==> config.mk <==
export PLATFORM = asap7
export DESIGN_NAME = dk_term
export DESIGN_NICKNAME = d
export VERILOG_FILES = /design/src/rtl/pid_pkg.sv /design/src/rtl/sat_shift.sv /design/src/rtl/dk_term.sv
export SDC_FILE = /design/constraint.sdc
export NUM_CORES = 1
export LEC_CHECK = 0
export ABC_AREA = 1
export BUFFER_PORTS_ARGS = -buffer_cell BUFx2_ASAP7_75t_R
export CAP_MARGIN = 20
export CORE_MARGIN = 1
export CORE_UTILIZATION = 45
export CORNER = BC
export CTS_CLUSTER_DIAMETER = 50
export CTS_CLUSTER_SIZE = 30
export DETAILED_ROUTE_END_ITERATION = 10
export PLACE_DENSITY = 0.65
export SLEW_MARGIN = 15
export SYNTH_ARGS = -nofsm -noshare
export SYNTH_HDL_FRONTEND = slang
export SYNTH_SLANG_ARGS = --single-unit
==> constraint.sdc <==
# times in ps, capacitances in fF
create_clock -name clk -period 228 [get_ports clk]
set_input_delay 45.6 -clock clk [delete_from_list [all_inputs] [get_ports clk]]
set_output_delay 45.6 -clock clk [all_outputs]
set_load 1 [all_outputs]
==> src/rtl/pid_pkg.sv <==
// Shared definitions for the discrete PID datapath: FSM state encoding,
// default widths and the common saturation helper.
package pid_pkg;

    localparam int N_DEF    = 8;
    localparam int FRAC_DEF = 6;

    typedef enum logic [1:0] {
        IDLE = 2'd0,
        SUB  = 2'd1,
        MULT = 2'd2,
        OUT  = 2'd3
    } state_e;

    // Clamp a sign-extended value into the signed range of an n-bit word (n <= 63).
    function automatic logic signed [63:0] sat_n(input logic signed [63:0] value, input int n);
        logic signed [63:0] hi;
        logic signed [63:0] lo;
        hi = (64'sd1 <<< (n - 1)) - 64'sd1;
        lo = -(64'sd1 <<< (n - 1));
        if (value > hi) begin
            sat_n = hi;
        end else if (value < lo) begin
            sat_n = lo;
        end else begin
            sat_n = value;
        end
    endfunction

endpackage

==> src/rtl/sat_shift.sv <==
// Combinational floor-shift of the derivative product followed by clamping
// to the N-bit signed result range.
module sat_shift
    import pid_pkg::*;
#(
    parameter int N    = N_DEF,
    parameter int FRAC = FRAC_DEF
) (
    input  logic signed [2*N:0] prod_i,
    output logic signed [N-1:0] sat_o
);

    localparam logic signed [N-1:0] MAX_V = {1'b0, {(N-1){1'b1}}};
    localparam logic signed [N-1:0] MIN_V = {1'b1, {(N-1){1'b0}}};

    logic signed [2*N:0] shifted_s;
    logic signed [63:0]  wide_s;
    logic signed [63:0]  clamp_s;
    logic                sat_hi_s;
    logic                sat_lo_s;

    // Arithmetic shift gives floor rounding; flags pick the clamp rail.
    always_comb begin
        shifted_s = prod_i >>> FRAC;
        wide_s    = 64'(shifted_s);
        clamp_s   = sat_n(wide_s, N);
        sat_hi_s  = (wide_s > clamp_s);
        sat_lo_s  = (wide_s < clamp_s);
        if (sat_hi_s) begin
            sat_o = MAX_V;
        end else if (sat_lo_s) begin
            sat_o = MIN_V;
        end else begin
            sat_o = wide_s[N-1:0];
        end
    end

endmodule

==> src/rtl/dk_term.sv <==
// Derivative-term engine: dk = sat(C*(yk - yk_1) >>> FRAC) with its own
// one-sample history, delivered over a valid/ready handshake.
module dk_term
    import pid_pkg::*;
#(
    parameter int                  N    = N_DEF,
    parameter logic signed [N-1:0] C    = 8'sd64,
    parameter int                  FRAC = FRAC_DEF
) (
    input  logic                clk,
    input  logic                rst_n,
    input  logic                clear,
    input  logic signed [N-1:0] yk,
    input  logic                in_valid,
    output logic                in_ready,
    output logic signed [N-1:0] dk,
    output logic                out_valid,
    input  logic                out_ready
);

    localparam int W = 2 * N + 1;

    state_e              state_q,     state_d;
    logic signed [N-1:0] yk_reg_q,    yk_reg_d;
    logic signed [N-1:0] yk_1_q,      yk_1_d;
    logic                first_q,     first_d;
    logic signed [N:0]   diff_q,      diff_d;
    logic signed [N-1:0] dk_q,        dk_d;
    logic                out_valid_q, out_valid_d;
    logic                in_ready_q,  in_ready_d;

    logic signed [N:0]   diff_s;
    logic signed [W-1:0] prod_s;
    logic signed [N-1:0] sat_s;

    always_comb begin
        diff_s = {yk_reg_q[N-1], yk_reg_q} - {yk_1_q[N-1], yk_1_q};
        prod_s = W'(diff_q) * W'(C);
    end

    sat_shift #(
        .N    (N),
        .FRAC (FRAC)
    ) u_sat_shift (
        .prod_i (prod_s),
        .sat_o  (sat_s)
    );

    // Transaction FSM and datapath next-state.
    always_comb begin
        state_d     = state_q;
        yk_reg_d    = yk_reg_q;
        diff_d      = diff_q;
        dk_d        = dk_q;
        out_valid_d = out_valid_q;
        case (state_q)
            IDLE: begin
                if (in_valid) begin
                    yk_reg_d = yk;
                    state_d  = SUB;
                end else begin
                    state_d  = IDLE;
                end
            end
            SUB: begin
                diff_d  = first_q ? {(N + 1){1'b0}} : diff_s;
                state_d = MULT;
            end
            MULT: begin
                dk_d        = sat_s;
                out_valid_d = 1'b1;
                state_d     = OUT;
            end
            OUT: begin
                if (out_ready) begin
                    out_valid_d = 1'b0;
                    state_d     = IDLE;
                end else begin
                    state_d     = OUT;
                end
            end
            default: begin
                out_valid_d = 1'b0;
                state_d     = IDLE;
            end
        endcase
        in_ready_d = (state_d == IDLE);
    end

    // History: clear overrides the SUB update but never disturbs the result in flight.
    always_comb begin
        yk_1_d  = yk_1_q;
        first_d = first_q;
        if (clear) begin
            yk_1_d  = {N{1'b0}};
            first_d = 1'b1;
        end else if (state_q == SUB) begin
            yk_1_d  = yk_reg_q;
            first_d = 1'b0;
        end else begin
            yk_1_d  = yk_1_q;
            first_d = first_q;
        end
    end

    // State and datapath registers.
    always_ff @(posedge clk or negedge rst_n) begin
        if (!rst_n) begin
            state_q     <= IDLE;
            yk_reg_q    <= {N{1'b0}};
            yk_1_q      <= {N{1'b0}};
            first_q     <= 1'b1;
            diff_q      <= {(N + 1){1'b0}};
            dk_q        <= {N{1'b0}};
            out_valid_q <= 1'b0;
            in_ready_q  <= 1'b1;
        end else begin
            state_q     <= state_d;
            yk_reg_q    <= yk_reg_d;
            yk_1_q      <= yk_1_d;
            first_q     <= first_d;
            diff_q      <= diff_d;
            dk_q        <= dk_d;
            out_valid_q <= out_valid_d;
            in_ready_q  <= in_ready_d;
        end
    end

    assign in_ready  = in_ready_q;
    assign dk        = dk_q;
    assign out_valid = out_valid_q;

endmodule

==> asap7_excerpts/config.mk <==
# Some lines of asap7/config.mk
# A value set with ?= is a default, which the design's own settings replace.
export DONT_USE_CELLS          = *x1p*_ASAP7* *xp*_ASAP7*
export DONT_USE_CELLS          += SDF* ICG*
export IO_PLACER_H             ?= M4
export IO_PLACER_V             ?= M5
export PLACE_DENSITY ?= 0.60
export MIN_ROUTING_LAYER       ?= M2
export MIN_CLK_ROUTING_LAYER   ?= M4
export MAX_ROUTING_LAYER       ?= M7
==> asap7_excerpts/tech.lef <==
# Some lines of asap7/lef/asap7_tech_1x_201209.lef
LAYER M2
  TYPE ROUTING ;
  DIRECTION HORIZONTAL ;
  WIDTH 0.018 ;
  PITCH 0.045 0.036 ;
END M2
LAYER M3
  TYPE ROUTING ;
  DIRECTION VERTICAL ;
  PITCH 0.036 ;
  WIDTH 0.018 ;
END M3
LAYER M4
  TYPE ROUTING ;
  DIRECTION HORIZONTAL ;
  PITCH 0.048 ;
  WIDTH 0.024 ;
END M4
LAYER M5
  TYPE ROUTING ;
  DIRECTION VERTICAL ;
  PITCH 0.048 ;
  WIDTH 0.024 ;
END M5
LAYER M6
  TYPE ROUTING ;
  DIRECTION HORIZONTAL ;
  PITCH 0.064 ;
  WIDTH 0.032 ;
END M6
LAYER M7
  TYPE ROUTING ;
  DIRECTION VERTICAL ;
  PITCH 0.064 ;
  WIDTH 0.032 ;
  TYPE ROUTING ;
  DIRECTION VERTICAL ;
END M7
# Some lines of asap7/lef/asap7sc7p5t_28_R_1x_220121a.lef
SITE asap7sc7p5t
  CLASS CORE ;
  SIZE 0.054 BY 0.270 ;
END asap7sc7p5t
==> asap7_excerpts/setRC.tcl <==
# Some lines of asap7/setRC.tcl
# Resistance in kohm and capacitance in fF, per um of wire. Final timing uses extracted values instead.
set_layer_rc -layer M2 -resistance 4.62311E-02 -capacitance 1.84542E-01
set_layer_rc -layer M3 -resistance 3.63251E-02 -capacitance 1.53955E-01
set_layer_rc -layer M4 -resistance 2.03083E-02 -capacitance 1.89434E-01
set_layer_rc -layer M5 -resistance 1.93005E-02 -capacitance 1.71593E-01
set_layer_rc -layer M6 -resistance 1.18619E-02 -capacitance 1.76146E-01
set_layer_rc -layer M7 -resistance 1.25311E-02 -capacitance 1.47030E-01
set_wire_rc -signal -resistance 3.23151E-02 -capacitance 1.73323E-01
set_wire_rc -clock -resistance 5.13971E-02 -capacitance 1.44549E-01
==> asap7_excerpts/cells.lib <==
/* Parts of the Liberty data used for synthesis and timing (excerpt, values as in the source).
   Cells: for some kinds of gate, the type with the most total area after synthesis. Some cells of
   the worst setup path after synthesis are included. Some of that path's arcs have their delay
   table, in full. Further tables are examples, with their first few index points only. Units and
   nominal conditions, the same in each file, are given once. Everything else is left out. */
/* asap7/lib/NLDM/asap7sc7p5t_AO_RVT_FF_nldm_211120.lib.gz */
library (asap7sc7p5t_AO_RVT_FF_nldm_211120) {
  delay_model : table_lookup;
  capacitive_load_unit (1,ff);
  leakage_power_unit : "1pW";
  time_unit : "1ps";
  voltage_unit : "1V";
  nom_temperature : 0;
  nom_voltage : 0.77;
  operating_conditions (PVT_0P77V_0C) {
    process : 1;
    temperature : 0;
    voltage : 0.77;
  }
  lu_table_template (delay_template_7x7_x1) {
    variable_1 : input_net_transition;
    variable_2 : total_output_net_capacitance;
  }
  cell (AO21x1_ASAP7_75t_R) {
    area : 0.08748;
    leakage_power () {
      value : 82.0151;
    }
    pin (Y) {
      direction : output;
      function : "(A1 * A2) + (B)";
    }
    pin (A1) {
      direction : input;
      capacitance : 0.620008;
    }
    pin (A2) {
      direction : input;
      capacitance : 0.634173;
    }
    pin (B) {
      direction : input;
      capacitance : 0.634463;
    }
  }
  cell (AOI21x1_ASAP7_75t_R) {
    area : 0.11664;
    pin (Y) {
      direction : output;
      function : "(!A1 * !B) + (!A2 * !B)";
      timing () {
        related_pin : "A2";
        timing_sense : negative_unate;
        timing_type : combinational;
        cell_fall (delay_template_7x7_x1) {
          index_1 ("5, 10, 20, 40, 80, 160, 320");
          index_2 ("0.36, 0.72, 1.44, 2.88, 5.76, 11.52, 23.04");
          values ( \
            "5.28739, 6.04325, 7.53782, 10.4532, 16.2292, 27.7124, 50.6482", \
            "6.09042, 6.92913, 8.51255, 11.4528, 17.2284, 28.7081, 51.6415", \
            "7.27869, 8.257, 10.0469, 13.3079, 19.2672, 30.7599, 53.7138", \
            "8.80713, 10.0276, 12.2812, 16.0728, 22.8223, 34.6304, 57.8211", \
            "10.6259, 12.1806, 15.0858, 19.9442, 28.0086, 41.7777, 65.9898", \
            "12.4408, 14.5163, 18.3379, 24.6605, 35.0639, 52.0002, 79.5006", \
            "13.6855, 16.3585, 21.3921, 29.8121, 43.5337, 65.3478, 99.3846" \
          );
        }
      }
    }
    pin (A1) {
      direction : input;
      capacitance : 1.23979;
    }
    pin (A2) {
      direction : input;
      capacitance : 1.08977;
    }
    pin (B) {
      direction : input;
      capacitance : 1.24162;
    }
  }
}
/* asap7/lib/NLDM/asap7sc7p5t_INVBUF_RVT_FF_nldm_220122.lib.gz */
library (asap7sc7p5t_INVBUF_RVT_FF_nldm_211120) {
  cell (INVx1_ASAP7_75t_R) {
    area : 0.04374;
    leakage_power () {
      value : 32.6162;
    }
    pin (Y) {
      direction : output;
      function : "!A";
    }
    pin (A) {
      direction : input;
      capacitance : 0.683716;
    }
  }
}
/* asap7/lib/NLDM/asap7sc7p5t_OA_RVT_FF_nldm_211120.lib.gz */
library (asap7sc7p5t_OA_RVT_FF_nldm_211120) {
  cell (OAI21x1_ASAP7_75t_R) {
    area : 0.11664;
    leakage_power () {
      value : 91.5746;
    }
    pin (Y) {
      direction : output;
      function : "(!A1 * !A2) + (!B)";
    }
    pin (A1) {
      direction : input;
      capacitance : 1.23921;
    }
    pin (A2) {
      direction : input;
      capacitance : 1.07892;
    }
    pin (B) {
      direction : input;
      capacitance : 1.37889;
    }
  }
}
/* asap7/lib/NLDM/asap7sc7p5t_SIMPLE_RVT_FF_nldm_211120.lib.gz */
library (asap7sc7p5t_SIMPLE_RVT_FF_nldm_250407) {
  lu_table_template (delay_template_7x7) {
    variable_1 : input_net_transition;
    variable_2 : total_output_net_capacitance;
  }
  cell (NAND2x1_ASAP7_75t_R) {
    area : 0.08748;
    pin (Y) {
      direction : output;
      function : "(!A) + (!B)";
      timing () {
        related_pin : "A";
        timing_sense : negative_unate;
        timing_type : combinational;
        cell_fall (delay_template_7x7) {
          index_1 ("5, 10, 20, 40, 80, 160, 320");
          index_2 ("0.72, 1.44, 2.88, 5.76, 11.52, 23.04, 46.08");
          values ( \
            "5.66927, 7.16922, 10.1039, 15.9125, 27.5107, 50.6501, 96.9405", \
            "6.52672, 8.19198, 11.166, 17.006, 28.6087, 51.7564, 98.1068", \
            "7.63134, 9.55224, 12.9468, 19.0134, 30.6546, 53.8143, 100.117", \
            "8.94421, 11.3913, 15.4823, 22.4075, 34.6387, 57.8623, 104.193", \
            "9.953, 13.2663, 18.6856, 27.2252, 41.2865, 65.868, 112.31", \
            "9.6086, 14.2916, 21.6946, 33.1222, 50.7565, 79.1378, 128.274", \
            "6.20106, 12.6839, 22.9249, 38.5928, 61.92, 97.5273, 154.559" \
          );
        }
      }
    }
    pin (A) {
      direction : input;
      capacitance : 1.07898;
    }
    pin (B) {
      direction : input;
      capacitance : 1.08055;
    }
  }
  cell (NOR2x1_ASAP7_75t_R) {
    area : 0.08748;
    cell_leakage_power : 45.8729;
    leakage_power () {
      value : 45.8729;
    }
    pin (Y) {
      direction : output;
      function : "(!A * !B)";
    }
    pin (A) {
      direction : input;
      capacitance : 1.08944;
    }
    pin (B) {
      direction : input;
      capacitance : 1.10419;
    }
  }
}
/* asap7/lib/NLDM/asap7sc7p5t_SEQ_RVT_FF_nldm_220123.lib */
library (asap7sc7p5t_SEQ_RVT_FF_nldm_220123) {
  power_lut_template (passive_power_template_7x1) {
    variable_1 : input_transition_time;
  }
  cell (DFFASRHQNx1_ASAP7_75t_R) {
    area : 0.37908;
    leakage_power () {
      value : 190.671;
    }
    pin (QN) {
      direction : output;
      function : "IQN";
    }
    pin (CLK) {
      direction : input;
      capacitance : 0.503152;
      internal_power () {
        when : "(!D * !RESETN * !SETN * !QN)";
        rise_power (passive_power_template_7x1) {
          index_1 ("5, 10, 20");
          values ( \
            "0.3345, 0.32966, 0.324972" \
          );
        }
      }
    }
    pin (D) {
      direction : input;
      capacitance : 0.623429;
    }
    pin (RESETN) {
      direction : input;
      capacitance : 0.802909;
    }
    pin (SETN) {
      direction : input;
      capacitance : 1.16446;
    }
    ff (IQN,IQNN) {
      clear : "!SETN";
      clocked_on : "CLK";
      next_state : "!D";
      preset : "!RESETN";
    }
  }
}
# The excerpt's cells in the synthesized netlist
# cell_type n area_um2
set synth_cell_usage {}
lappend synth_cell_usage {DFFASRHQNx1 38 14.405}
lappend synth_cell_usage {NOR2x1 25 2.187}
lappend synth_cell_usage {AO21x1 23 2.012}
lappend synth_cell_usage {INVx1 39 1.706}
lappend synth_cell_usage {OAI21x1 10 1.166}
lappend synth_cell_usage {NAND2x1 12 1.050}
lappend synth_cell_usage {AOI21x1 7 0.816}
lappend synth_cell_usage {{other types (20)} 54 6.721}
lappend synth_cell_usage {total 208 30.064}

# Worst setup path after synthesis, arc by arc
# No wires, ideal clock.
dict set report synth_path_start {
  path_kind {register to register}
  launch_clock_arrival_ps 0.0
}
# cell_type arc edge_in_out input_slew_ps fanout load_fF arc_delay_ps t_out_ps
set synth_arcs {}
lappend synth_arcs {DFFASRHQNx1 {CLK -> QN} {rise -> rise} 0.0 3 2.82 44.5 44.5}
lappend synth_arcs {INVx1 {A -> Y} {rise -> fall} 27.0 2 1.50 11.3 55.9}
lappend synth_arcs {NAND2x1 {B -> Y} {fall -> rise} 13.8 2 2.73 14.7 70.6}
lappend synth_arcs {FAx1 {CI -> CON} {rise -> fall} 26.1 1 0.68 16.4 87.0}
lappend synth_arcs {INVx1 {A -> Y} {fall -> rise} 25.7 2 1.71 13.6 100.5}
lappend synth_arcs {NAND2x1 {A -> Y} {rise -> fall} 16.7 2 1.75 9.8 110.3}
lappend synth_arcs {AOI21x1 {A1 -> Y} {fall -> rise} 13.7 2 2.01 12.3 122.6}
lappend synth_arcs {AOI21x1 {A2 -> Y} {rise -> fall} 18.6 2 1.63 10.3 132.9}
lappend synth_arcs {AND2x2 {A -> Y} {fall -> fall} 13.6 1 1.22 17.3 150.2}
lappend synth_arcs {OAI21x1 {A1 -> Y} {fall -> rise} 7.2 1 0.62 8.0 158.3}
dict set report synth_capture {
  arrival_ps 158.3
  required_time_ps 213.0
  setup_slack_ps 54.7
}

==> results.md <==
* Synth area leaders: DFFASRHQNx1, NOR2x1, AO21x1, INVx1, AO22x1
* DP Worst Slack at 47.0 ps
* Die area at 103 µm²
* Hold/Removal Path Class: in -> reg
* Crit path DAT at around 210 ps
* Critical path class: reg -> reg
* Final worst slack at 42.9 ps
* PortBufs at 22
* Slowest CP cell: DFFASRHQNx1
* Rel. slew slack at 0.616
* Synth top area share at 0.479
* Vias in the first global route at approximately 1,700
* First-pass GRT wire length at 721 µm
* Placer Congestion at between 0.5 and 0.6
* H-tree Lvls at 2
* Setup TNS at 0 ps
* Post-synthesis adder-cell area fraction at 0.00679
* DRC at 0
* Largest family of logic cells by synthesized area: compound AO/OA/AOI/OAI gates
* Final Core Density at 0.560
* Share of cells above drive strength 1 at 0.210
* FF+latch count, synth at 38
* Standard-cell rows at 29
* Reg2reg setup slack at around 43 ps
* Post-route cell area at 35.5 µm²
* CTS tree: built
* R2R Path End: diff_q[6]$_DFFE_PN0P_
* Top cells by count, synth: INVx1, DFFASRHQNx1, NOR2x1
* R2R depth at 9
* Mapped Cells at 208
* Leakage at 15.5 nW
* RR Startpoint: yk_1_q[0]$_DFFE_PN0P_
* Tot GR Track Use at 0.0554
* Worst vdd ir at 6.54 mV
* Hpwl dp at 329 µm
* TritonCTS Buffers at 5
* Average cell area after synthesis at 0.145 µm²
* Max cap viols at 0
* CP required at between 200 and 300 ps
* Crit path time final at ~190 ps
* Hold Buf Count CTS at 0
* Clock Latency Late Sink at ~38 ps
* DRT antenna net count at 0
* Routed len/inst at around 1.3 µm
* Effective utilization at floorplan at 0.474
* Sequential area share after synthesis at 0.479
* Simple-gate portion of the synthesized area at 0.151
* Worst Setup Start Kind: flop
* Area Growth Syn to Fin at 18.2%
* Compound-Gate Fraction of Synth Area at 0.221
* Worst Skew at 3.39 ps
* Cells along the critical path: INVx1 > NAND2x1 > FAx1 > INVx1 > NAND2x1 > AOI21x1 > AOI21x1 > AND2x2 > OAI21x1
* First DRT Iteration DRCs at 14
* Largest area contributor in the netlist: DFFASRHQNx1
* Period Utilization, post-route at 0.812
* Slowest stage delay, CP at 52 ps
* DIE HEIGHT at roughly 10 µm
* Worst-path clk slew at about 24 ps
* Total number of vias at between 1,500 and 2,000
* Crit-path max FO at 3
* Pwr Density at 37,400 nW/µm²
* Ys async rst share at 1.00
* # setup viols final at 0
* Fin nets at 285
* Final WL at 419 µm
* Synth Warn # at 1
* Hold Path Origin: yk[2]
* Worst Setup EP: diff_q[6]$_DFFE_PN0P_
* CTS Sinks at 38
* Worst slew pin tran at 123 ps
* Slew Viols, Final at 0
* Critical Path End Type: flop
* Post-CTS setup buffers at 0
* CP startpoint: yk_1_q[0]$_DFFE_PN0P_
* Cts repair resizes at 0
* Fmax at 5400 MHz
* Pin count of the biggest net entering global routing at 39
* IO Pins at 23
* Synthesized cell area at roughly 30 µm²
* Count leader, synth: INVx1
* RSZ-0062 raised after global routing: no
* N_diodes at 0
* DR pass1 iterations at 2
* Global route overflow at 0
* Final Hold Vio Count at 0
* DIE WIDTH at 10.2 µm
* Post-synthesis cell type count at 27
* Maximum root-to-sink buffer count at 2
* Root buffer cell: BUFx2
* DR vias/cell at 5.42
* Status: complete, no violations
* Xor/xnor share of the synthesized area at 0.0601
* Synth Flop Type: DFFASRHQNx1
* Placed Area at 34.7 µm²
* Core area at approximately 63 µm²
through the flow:
stage                     instances  hold slack, ps  total power (W)
after floorplan                 245            19.8          0.00110
after global placement          322            39.4          0.00117
after detailed placement        322            39.4          0.00118
after CTS                       329            16.4          0.00134
after global routing            329            14.8          0.00139
final                           329            16.8          0.00133
where the power goes:
| group | switching (W) | internal, W | leakage (nW) |
|---|---|---|---|
| registers | 0.000107 | 0.000351 | 4.11 |
| logic | 0.000385 | 0.000318 | 10.7 |
| clock network | 0.0000783 | 0.0000887 | 0.674 |
| total | 0.000570 | 0.000758 | 15.5 |
cells in the final DEF, fill, tap and decap left out, types with 2 or more instances in the layout:
cell and count:
AO21x1 23, AO22x1 11, AOI21x1 7, BUFx12 2, BUFx2 27, DFFASRHQNx1 38, INVx1 39, INVx2 6
NAND2x1 12, NOR2x1 25, NOR2x2 5, OA21x2 5, OAI21x1 10, OAI22x1 2, TIEHIx1 38, XNOR2x2 2
XOR2x1 2, XOR2x2 6
worst min-delay path by stage:
stage | depth (start not counted) | end | slack [ps]
2_1_floorplan | 0 | first_q$_DFFE_PN1P_ | 20
3_3_place_gp | 1 | diff_q[1]$_DFFE_PN0P_ | 39
3_5_place_dp | 1 | diff_q[1]$_DFFE_PN0P_ | 39
4_1_cts | 2 | yk_reg_q[3]$_DFFE_PN0P_ | 16
5_1_grt | 2 | yk_reg_q[2]$_DFFE_PN0P_ | 15
6_report | 2 | yk_reg_q[2]$_DFFE_PN0P_ | 17
sequential cells by signal (all words and copies together), names as in the netlist:
name       count
diff_q         9
out_valid      1
dk             8
yk_1_q         8
in_ready       1
state_q        2
first_q        1
yk_reg_q       8
kinds of logic (layout without fill, tap and decap cells):
group	after synthesis	count (layout)
flops	38	38
compound gates	61	61
other cells	1	38
buf+inv	49	75
simple gates	47	47
fa+ha+maj	1	1
xor+xnor	11	11
critical path, delay by kind of cell, from the launching register on:
kind / cells / cell delay (ps)
and+or+nand+nor: 3 / 44
buffers and inverters: 2 / 26
adders and majority gates: 1 / 17
DFF: 1 / 52
AOI/OAI and AO/OA: 3 / 32
layer usage:
layer	vias to the layer above	track usage	routed length, µm
M6	0	0	0
M2	967	0.120	166
M3	64	0.107	199
M1	736	-	-
M7	-	0	0
M4	17	0.0258	40
M5	0	0.0202	13
layout make-up:
class / count / area [µm²]
tap: 58 / 1.69
multi-input combinational: 120 / 13.2
clock buffer: 7 / 0.831
sequential: 38 / 14.4
fill: 385 / 27.9
inverter: 45 / 2.06
tie: 38 / 1.66
timing repair buffer: 23 / 1.69
Note: power is estimated with default switching activity, not from simulation.
